==> config.mk <==
export PLATFORM = ihp-sg13g2
export DESIGN_NAME = hazard_stall_ctrl
export DESIGN_NICKNAME = d
export VERILOG_FILES = /design/src/rtl/hazard_stall_ctrl.sv
export SDC_FILE = /design/constraint.sdc
export NUM_CORES = 1
export LEC_CHECK = 0
export ABC_AREA = 0
export ABC_CLOCK_PERIOD_IN_PS = 1360
export BUFFER_PORTS_ARGS = -buffer_cell sg13g2_buf_1
export CORE_AREA = 20 20 83 86
export CTS_CLUSTER_SIZE = 6
export DETAILED_ROUTE_END_ITERATION = 6
export DIE_AREA = 0 0 103 106
export GPL_TIMING_DRIVEN = 0
export PLACE_DENSITY_LB_ADDON = 0.25
export SLEW_MARGIN = 20
export SYNTH_ARGS = -nofsm -noshare
export SYNTH_HDL_FRONTEND = slang
export SYNTH_SLANG_ARGS = --single-unit
==> constraint.sdc <==
create_clock -name clk -period 1.36 [get_ports clk]
set_input_delay 0 -clock clk [delete_from_list [all_inputs] [get_ports clk]]
set_output_delay 0 -clock clk [all_outputs]
set_load 0.01 [all_outputs]
==> src/rtl/hazard_stall_ctrl.sv <==
// hazard_stall_ctrl
//   ID-stage hazard sequencer for the 5-stage MIPS pipeline. It handles the
//   hazards that EX forwarding cannot resolve:
//   - load-use;
//   - branches resolved in ID whose operands are still in flight;
//   - the IF/ID flush on a taken branch or a jump.
//   A two-state FSM holds the 2-cycle branch-on-EX-load stall, so that stall
//   is not re-decided while it is in progress.
//
// Ports
//   clk, reset          : clock; synchronous active-high reset
//   reg_Rs_ID/Rt_ID     : source specifiers of the ID instruction
//   use_rt_ID           : ID instruction reads rt
//   branch_ID           : ID instruction is beq/bne
//   branch_taken_ID     : ID comparator result
//   jump_ID             : ID instruction is j/jal
//   reg_write_EX        : EX instruction writes a register
//   mem_read_EX         : EX instruction is a load
//   reg_Rd_EX           : destination of the EX instruction
//   mem_read_MEM        : MEM instruction is a load
//   reg_Rd_MEM          : destination of the MEM instruction
//   pc_write            : PC update enable
//   IF_ID_write         : IF/ID load enable
//   IF_ID_flush         : clear IF/ID to a nop
//   ID_EX_bubble        : zero the ID/EX control fields
//   stall_active        : a stall cycle is in progress
//   stall_count         : stall-cycle counter (HAZARD_PERF_CNT_EN only)
//   flush_count         : flush-cycle counter (HAZARD_PERF_CNT_EN only)
//
// Build option
//   HAZARD_PERF_CNT_EN adds saturating performance counters of CNT_WIDTH bits.
module hazard_stall_ctrl #(
  parameter int REG_ADDR_W = 5,
  parameter int CNT_WIDTH  = 16
) (
  input  logic                  clk,
  input  logic                  reset,
  input  logic [REG_ADDR_W-1:0] reg_Rs_ID,
  input  logic [REG_ADDR_W-1:0] reg_Rt_ID,
  input  logic                  use_rt_ID,
  input  logic                  branch_ID,
  input  logic                  branch_taken_ID,
  input  logic                  jump_ID,
  input  logic                  reg_write_EX,
  input  logic                  mem_read_EX,
  input  logic [REG_ADDR_W-1:0] reg_Rd_EX,
  input  logic                  mem_read_MEM,
  input  logic [REG_ADDR_W-1:0] reg_Rd_MEM,
  output logic                  pc_write,
  output logic                  IF_ID_write,
  output logic                  IF_ID_flush,
  output logic                  ID_EX_bubble,
  output logic                  stall_active
`ifdef HAZARD_PERF_CNT_EN
  ,
  output logic [CNT_WIDTH-1:0]  stall_count,
  output logic [CNT_WIDTH-1:0]  flush_count
`endif
);

  typedef enum logic {IDLE, STALL} state_t;

  state_t     state;
  logic [1:0] stall_cnt;

  logic ex_hit, mem_hit;
  logic need1, need2;
  logic stalling;

  // $0 is hardwired zero and never creates a dependency; rt counts only
  // when the ID instruction actually reads it.
  always_comb begin
    ex_hit  = ((reg_Rd_EX == reg_Rs_ID) && (reg_Rd_EX != '0)) ||
              (use_rt_ID && (reg_Rd_EX == reg_Rt_ID) && (reg_Rd_EX != '0));
    mem_hit = ((reg_Rd_MEM == reg_Rs_ID) && (reg_Rd_MEM != '0)) ||
              (use_rt_ID && (reg_Rd_MEM == reg_Rt_ID) && (reg_Rd_MEM != '0));
  end

  // need2 dominates need1 (maximum of the applicable rules).
  assign need2 = branch_ID & mem_read_EX & ex_hit;
  assign need1 = (mem_read_EX & ex_hit) |
                 (branch_ID & reg_write_EX & ~mem_read_EX & ex_hit) |
                 (branch_ID & mem_read_MEM & mem_hit);

  // In STALL the outputs ignore the inputs; in IDLE the hazard is decided
  // from the current inputs.
  assign stalling = (state == STALL) | need1 | need2;

  // A stall suppresses the flush: an unresolved branch cannot redirect.
  always_comb begin
    pc_write     = ~reset & ~stalling;
    IF_ID_write  = ~reset & ~stalling;
    ID_EX_bubble = ~reset & stalling;
    stall_active = ~reset & stalling;
    IF_ID_flush  = ~reset & ~stalling & ((branch_ID & branch_taken_ID) | jump_ID);
  end

  // One-cycle stalls complete in IDLE; only the 2-cycle stall needs STALL,
  // where stall_cnt counts the remaining stall cycles after the first.
  always_ff @(posedge clk) begin
    if (reset) begin
      state     <= IDLE;
      stall_cnt <= 2'd0;
    end else begin
      case (state)
        IDLE: begin
          if (need2) begin
            stall_cnt <= 2'd1;
            state     <= STALL;
          end
        end
        STALL: begin
          stall_cnt <= stall_cnt - 2'd1;
          if (stall_cnt == 2'd1) state <= IDLE;
        end
        default: state <= IDLE;
      endcase
    end
  end

`ifdef HAZARD_PERF_CNT_EN
  // Saturating counters: they hold at all-ones rather than wrap.
  always_ff @(posedge clk) begin
    if (reset) begin
      stall_count <= '0;
      flush_count <= '0;
    end else begin
      if (stall_active && !(&stall_count)) stall_count <= stall_count + 1'b1;
      if (IF_ID_flush  && !(&flush_count)) flush_count <= flush_count + 1'b1;
    end
  end
`endif

endmodule
# Word level (Yosys, flattened, before mapping)
# Index checks and enable logic that the tools add are counted.
totals:
  inputBits: 29
  elab_cells: 45
  out_inout_bits: 5
  register_bits: 3
classes:
  addsub: 1
  n_mux: 5
  n_eq_ne: 6
  n_reduce_logical: 10
  bitwise_logic: 21
ops:
  columns: ["cell", "count"]
  rows:
  - ["$eq A5 B5 Y1", 4]
  - ["$and A1 B1 Y1", 12]
  - ["$reduce_bool A5 Y1", 2]
  - ["$logic_and A1 B1 Y1", 6]
  - ["$or A1 B1 Y1", 5]
  - ["$not A1 Y1", 4]
  - ["$pmux W2 S2", 1]
  - ["$eq A2 B1 Y1 const B", 1]
  - ["$logic_or A1 B1 Y1", 2]
  - ["$mux W1", 2]
  - ["$mux W2", 1]
  - ["$ne A2 B2 Y1 const B", 1]
  - ["$pmux W1 S2", 1]
  - ["$sub A2 B1 Y2 const B", 1]

# Logic depth before layout (Yosys ltp)
# Gate-level depths: netlist (run 1).
depth:
  word_depth: 12
  mapped_depth: 6

# Worst setup path after synthesis (run 1)
# Ideal clock, no wire load.
synth_timing:
  path_kind: "input to output"
  from: "input port reg_Rd_EX[3]"
  to: "output port pc_write"
  path_slack_ns: 0.588
  t_required_ns: 1.360
  cell_stages: 6
  t_arrival_ns: 0.772
  n_path_buf: 1
  path_cell_list: "nor4_2 -> a221oi_1 -> a22oi_1 -> nor2_1 -> nor3_1 -> buf_1"
synth_between:
  elab_chain_cells: 11
synth_lines:
  columns: ["item", "line_no", "text"]
  rows:
  - ["start: declaration", "46", "input logic [REG_ADDR_W-1:0] reg_Rd_EX,"]
  - ["$eq A5 B5 Y1", "74", "(use_rt_ID && (reg_Rd_EX == reg_Rt_ID) && (reg_Rd_EX != '0));"]
  - ["$logic_and A1 B1 Y1 (2 in series)", "74", null]
  - ["$logic_or A1 B1 Y1 *", "73", "ex_hit = ((reg_Rd_EX == reg_Rs_ID) && (reg_Rd_EX != '0)) ||"]
  - ["$and A1 B1 Y1 (on tied branches)", "81, 82", null]
  - ["$or A1 B1 Y1", "81", "assign need1 = (mem_read_EX & ex_hit) |"]
  - ["$or A1 B1 Y1", "82", "(branch_ID & reg_write_EX & ~mem_read_EX & ex_hit) |"]
  - ["$or A1 B1 Y1", "87", "assign stalling = (state == STALL) | need1 | need2;"]
  - ["$or A1 B1 Y1 *", "87", null]
  - ["$not A1 Y1 *", null, null]
  - ["$and A1 B1 Y1 *", null, null]
  - ["end: declaration", "49", "output logic pc_write,"]
# Every way passes the cells marked *; elsewhere a longest branch is shown, timed or not.

# Final worst setup path (run 1)
layout_timing:
  from: "input port reg_Rd_EX[3]"
  to: "output port pc_write"
layout_between:
  elab_chain_cells: 11
layout_lines:
  columns: ["item", "line_no", "text"]
  rows:
  - ["$eq A5 B5 Y1", "74", null]
  - ["$logic_and A1 B1 Y1 (2 in series)", "74", null]
  - ["$logic_or A1 B1 Y1 *", "73", null]
  - ["$and A1 B1 Y1 (on tied branches)", "81, 82", null]
  - ["$or A1 B1 Y1", "81", null]
  - ["$or A1 B1 Y1", "82", null]
  - ["$or A1 B1 Y1", "87", null]
  - ["$or A1 B1 Y1 *", "87", null]
  - ["$not A1 Y1 *", "91", "pc_write = ~reset & ~stalling;"]
  - ["$and A1 B1 Y1 *", "91", null]
# Marked as above.

==> impl_metrics.tcl, run 1 <==
set metrics [dict create \
    status "finished clean" \
    clock_sinks 3 \
    synth_area_sq_um 870.9 \
    wirelength_um 2490 \
    hold_viol 0 \
    cts_resized 0 \
    grt_pass1_wl_um 3816 \
    slew_headroom_pct 92.87 \
    rows 16 \
    synth_seq_area_share_pct 16.88 \
    cp_max_fo 4 \
    top_layer_used "Metal4" \
    globalplace.congestion 0.5930 \
    clockBufferDepth 2 \
    crit_chain "buf_1 -> nor4_2 -> a221oi_1 -> a22oi_1 -> nor2_1 -> nor3_1 -> buf_1 -> buf_1" \
    yosysWarnings 1 \
    crit_type "in2out" \
    drcViolationCount 0 \
    setup_viol 0 \
    cts_tree "done" \
    first_iter_violations 40 \
    total_power_w 0.0002897 \
    vias 564 \
    ant_nets 0 \
    dieArea_sq_mm 0.01092 \
    routed_via_density 5.222 \
    worstMarginPinSlew_ns 0.1789 \
    holdBufCountCts 0 \
    fmax_mhz 989.6 \
    r2r_cells 4 \
    fin_tns_setup_ns 0 \
    insertion_delay_ns 0.14 \
    cp-start-kind "primary input" \
    netlist_instances 69 \
    clk_pin_slew_ns 0.03 \
    grt_max_degree 9 \
    dp_hpwl_um 2280 \
    critPathSlowestCell "a22oi_1" \
    drv_slew 0 \
    clock_skew_ns 0.001500 \
    wl_metal3_um 1288 \
    placement.io_buffers 33 \
    ir_drop_uv 790.3 \
    initial_core_util_pct 23.08 \
    first_pass_iters 4 \
    antenna_cells 0 \
    fin_crit_sh_pct 74.30 \
    cts_setup_buffers 0 \
    max_stage_delay_ns 0.18 \
    max_cap_viol_count 0 \
    drt-metal2-wl_um 1165 \
    crit_top_cell "buf_1" \
    antenna_found_initial 0 \
    hold_depth 2 \
    fanout_violations 0 \
    hold_class "in2reg" \
    worstPathRequired_ns 1.36 \
    min_period_ns 1.010 \
    overflow 0 \
    syn_to_final_growth_pct 32.92 \
    die_h_um 106 \
    numCtsBuffers 3 \
    nNetsFinal 138 \
    end_kind "output pin" \
    clockRootBuffer "buf_2" \
    power_density_mw_per_mm2 250.3 \
    core_area_sq_mm 0.003774 \
    wl_metal4_um 36 \
    layout-drive-gt1-share_pct 5.556 \
    rsz0062_at_grt "false" \
    tap_cells 0 \
    leakagePower_nw 161.1 \
    synth_seq_cells 3 \
    synth.distinct_cells 20 \
    critical_path_arrival_ns 1.01 \
    wl_per_cell_um 23.06 \
    syn_avg_cell_area_sq_um 12.62 \
    pin_count 34 \
    htreeDepth 1 \
    grt_pass1_vias 649 \
    die_w_um 103 \
    track_usage_pct 3.343 \
]
## synth_stat cells
master | number | area (sq um)
nand2_1 | 3 | 21.77
nor4_2 | 3 | 65.32
or2_1 | 3 | 27.22
nor2_1 | 6 | 43.55
a221oi_1 | 3 | 43.55
buf_1 | 2 | 14.52
a21oi_1 | 4 | 36.29
tiehi | 1 | 7.258
nor2b_1 | 1 | 9.072
dfrbpq_1 | 3 | 147.0
nor4_1 | 2 | 21.77
nand2b_1 | 1 | 9.072
nand3_1 | 1 | 9.072
a22oi_1 | 3 | 32.55
or3_1 | 1 | 12.70
o21ai_1 | 3 | 27.22
xor2_1 | 18 | 261.3
nor3_1 | 5 | 45.36
and2_1 | 1 | 9.072
inv_1 | 5 | 27.22
## worst paths after layout
path                      from  slack [ns]      endpoint
hold reg to reg   stall_cnt[0]        0.33         state
setup reg to reg         state        0.66  stall_cnt[1]
hold / removal           reset        0.11  stall_cnt[1]
setup / recovery  reg_Rd_EX[3]        0.35      pc_write
## power by group
part | switching [W] | internal (W)
sequential | 0.000000999 | 0.000122
clock | 0.0000286 | 0.0000452
combinational | 0.0000491 | 0.0000438
total | 0.0000788 | 0.000211
## area by class of cell
type / instances / area [sq um]
fillers: 286 / 2616
inverters: 5 / 27.22
clock buffers: 3 / 27.22
plain buffers: 2 / 14.52
flip-flops and latches: 3 / 147.0
repair buffers: 33 / 239.5
clock inverters: 1 / 5.443
tie cells: 3 / 21.77
multi-input cells: 58 / 675.0
## cell families (layout without fill, tap and decap cells)
family                    after synthesis  after routing  synth area share, %
buffers and inverters                   7             44                4.792
other                                   1              3               0.8334
AOI/OAI and AO/OA                      13             13                16.03
and+or+nand+nor                        27             27                31.46
xor gates and xnor gates               18             18                30.00
DFF                                     3              3                16.88
## per-layer routing
metal / global-route usage (%) / vias to the layer above
Metal5: 0 / -
Metal4: 0 / 0
Metal2: 7.356 / 237
Metal3: 6.155 / 12
Metal1: - / 315
## cell usage in the layout (no fill, tap or decap)
cell	count
nor4_1	2
a22oi_1	3
nor2_1	6
or2_1	3
nor3_1	5
dfrbpq_1	3
o21ai_1	3
inv_1	6
nand2_1	3
nor2b_1	1
or3_1	1
and2_1	1
nor4_2	3
buf_2	3
a21oi_1	4
tiehi	3
nand2b_1	1
a221oi_1	3
xor2_1	18
buf_1	35
nand3_1	1
## worst max-delay path, delay by kind of cell
kind                   cells  cell delay, ns
AOI/OAI and AO/OA          2            0.28
buffers and inverters      3            0.29
and+or+nand+nor            3            0.43
## metrics by stage
step	util [%]	instance area [sq um]	setup slack [ns]	hold slack, ns	instances
floorplan	-	885.4	0.5878	0.03004	71
CTS	30.67	1158	0.3321	0.1081	108
global route	30.67	1158	0.2215	0.1206	108
detailed placement	29.81	1125	0.3334	0.2373	104
global placement	29.81	1125	0.3950	0.2287	104
finish	30.67	1158	0.3495	0.1054	108
## sequential cells by signal (all words and copies together) (netlist names)
name	cells
state	1
stall_cnt	2
Power figures use the tool's default switching activity.
==> run 2, diff against run 1 <==
--- a/config.mk
+++ b/config.mk
@@ -6,7 +6,7 @@
 export NUM_CORES = 1
 export LEC_CHECK = 0
 export ABC_AREA = 0
-export ABC_CLOCK_PERIOD_IN_PS = 1360
+export ABC_CLOCK_PERIOD_IN_PS = 900
 export BUFFER_PORTS_ARGS = -buffer_cell sg13g2_buf_1
 export CORE_AREA = 20 20 83 86
 export CTS_CLUSTER_SIZE = 6
==> constraint.sdc (replaced) <==
create_clock -name clk -period 0.9 [get_ports clk]
set_input_delay 0 -clock clk [delete_from_list [all_inputs] [get_ports clk]]
set_output_delay 0 -clock clk [all_outputs]
set_load 0.01 [all_outputs]
==> run 2 against run 1 <==
Clock-buffer cell count stayed put; critical path depth unchanged; non-clock buffer count rose by 2; combinational power up 79%; hold slack improved by 0.0096 ns; wire length up 4.5%; critical path type unchanged; clock skew about the same.
==> impl_metrics.tcl, run 2 (same netlist as run 1, synthesis figures left out) <==
set metrics [dict create \
    setup_viol 0 \
    grt_pass1_wl_um 3902 \
    crit_chain "buf_16 -> nor4_2 -> a221oi_1 -> a22oi_1 -> nor2_2 -> nor3_2 -> buf_1 -> buf_2" \
    dieArea_sq_mm 0.01092 \
    final_cell_mix "buf_1 (25), xor2_1 (18), buf_2 (12)" \
    die_w_um 103 \
    min_period_ns 0.8715 \
    max_cap_viol_count 0 \
    crit_type "in2out" \
    stdcell_count 110 \
    placement.io_buffers 33 \
    rsz0062_at_grt "true" \
    critical_path_arrival_ns 0.87 \
    htreeDepth 1 \
    overflow 0 \
    r2r_cells 4 \
    first_pass_iters 4 \
    clock_skew_ns 0.001471 \
    grt_max_degree 9 \
    placed_cells 104 \
    rrSetupSlack_ns 0.24 \
    worstMarginPinSlew_ns 0.1994 \
    fin_crit_sh_pct 96.83 \
    fmax_mhz 1147 \
    ir_drop_uv 1126 \
    startpoint "reg_Rd_EX[1]" \
    critPathTopFamily "simple AND/OR/NAND/NOR gates" \
    cp-start-kind "primary input" \
    track_usage_pct 3.429 \
    worstPathRequired_ns 0.90 \
    layout-drive-gt1-share_pct 20.00 \
    hold_class "in2reg" \
    antenna_found_initial 0 \
    wl_per_cell_um 23.65 \
    max_stage_delay_ns 0.19 \
    first_iter_violations 37 \
    endpoint "pc_write" \
    nNetsFinal 140 \
    cp.buffers_inverters 3 \
    rows 16 \
    critPathSlowestCell "a22oi_1" \
    antenna_cells 0 \
    power_density_mw_per_mm2 361.0 \
    cp_num_cells 8 \
    hold_viol 0 \
    initial_core_util_pct 23.08 \
    reg2reg_from "state" \
    leakagePower_nw 156.0 \
    insertion_delay_ns 0.14 \
    tap_cells 0 \
    utilization_pct 33.99 \
    final_common_cell "buf_1" \
    clockRootBuffer "buf_2" \
    largest_reg_flops 2 \
    core_area_sq_mm 0.003774 \
    drv_slew 0 \
    pin_count 34 \
    globalplace.congestion 0.5930 \
    die_h_um 106 \
    routed_via_density 5.164 \
    wirelength_um 2602 \
    syn_to_final_growth_pct 47.29 \
    holdBufCountCts 0 \
    end_kind "output pin" \
    top_regs "stall_cnt: 2 flops, state: 1 flops" \
    clockBufferDepth 2 \
    grt_pass1_vias 641 \
    numCtsBuffers 3 \
    clock_sinks 3 \
    drcViolationCount 0 \
    fill_cells 281 \
    clk_pin_slew_ns 0.03 \
    dp_hpwl_um 2280 \
    top_register "stall_cnt" \
    slew_headroom_pct 92.05 \
    ant_nets 0 \
    fanout_violations 0 \
    cts_tree "done" \
    status "finished clean" \
    rr_endpoint "stall_cnt[1]" \
    vias 568 \
    cp_max_fo 4 \
]
[run 2: layer usage]
metal,routed length (um),up-vias,global-route usage [%]
Metal1,-,319,-
Metal2,1267,245,7.678
Metal3,1317,4,6.221
Metal4,17,0,0
Metal5,0,-,0
[run 2: power breakdown]
part | internal, W | switching (W) | total [W]
clock network | 0.0000683 | 0.0000434 | 0.000112
logic | 0.0000873 | 0.0000784 | 0.000166
registers | 0.000184 | 0.00000158 | 0.000186
total | 0.000340 | 0.000123 | 0.000463
[run 2: how the worst min path moves through the flow]
stage,from,endpoint,slack (ns),depth (start not counted)
floorplan,reset,IF_ID_flush,0.03,1
global placement,jump_ID,IF_ID_flush,0.23,4
detailed placement,jump_ID,IF_ID_flush,0.24,4
CTS,reset,stall_cnt[1],0.12,2
global route,reset,stall_cnt[1],0.13,2
finish,reset,stall_cnt[1],0.11,2
[run 2: cell type report]
| cell class | instances | area [sq um] | area share [%] |
|---|---|---|---|
| inverters | 5 | 29.03 | 2.263 |
| repair buffers | 36 | 348.4 | 27.16 |
| multi-input cells | 58 | 696.7 | 54.31 |
| flip-flops and latches | 3 | 147.0 | 11.46 |
| clock buffers | 3 | 27.22 | 2.122 |
| plain buffers | 1 | 7.258 | 0.5658 |
| clock inverters | 1 | 5.443 | 0.4243 |
| tie cells | 3 | 21.77 | 1.697 |
[run 2: worst reg2reg max path: cells and delay by family, from the launching register on]
kind	cells	stage delay (ns)
and+or+nand+nor	1	0.09
buffers and inverters	1	0.07
AOI/OAI and AO/OA	2	0.16
DFF	1	0.22
[run 2: repair_timing]
item	CTS	global route
pin swaps	11	5
setup buffers	1	2
resized for setup	15	5
endpoints found under the setup margin	5	5
[run 2: metrics by stage]
step	cell area (sq um)	TNS [ns]	setup WS (ns)	power [W]	hold WS, ns
final	1283	0	0.02852	0.0004631	0.1150
after global routing	1283	-0.2011	-0.06060	0.0004998	0.1293
after CTS	1250	-0.002578	-0.002578	0.0004614	0.1196
after detailed placement	1125	-0.3229	-0.1266	0.0003286	0.2373
after global placement	1125	-0.1660	-0.06505	0.0003255	0.2287
after floorplan	885.4	0	0.1278	0.0002601	0.03004
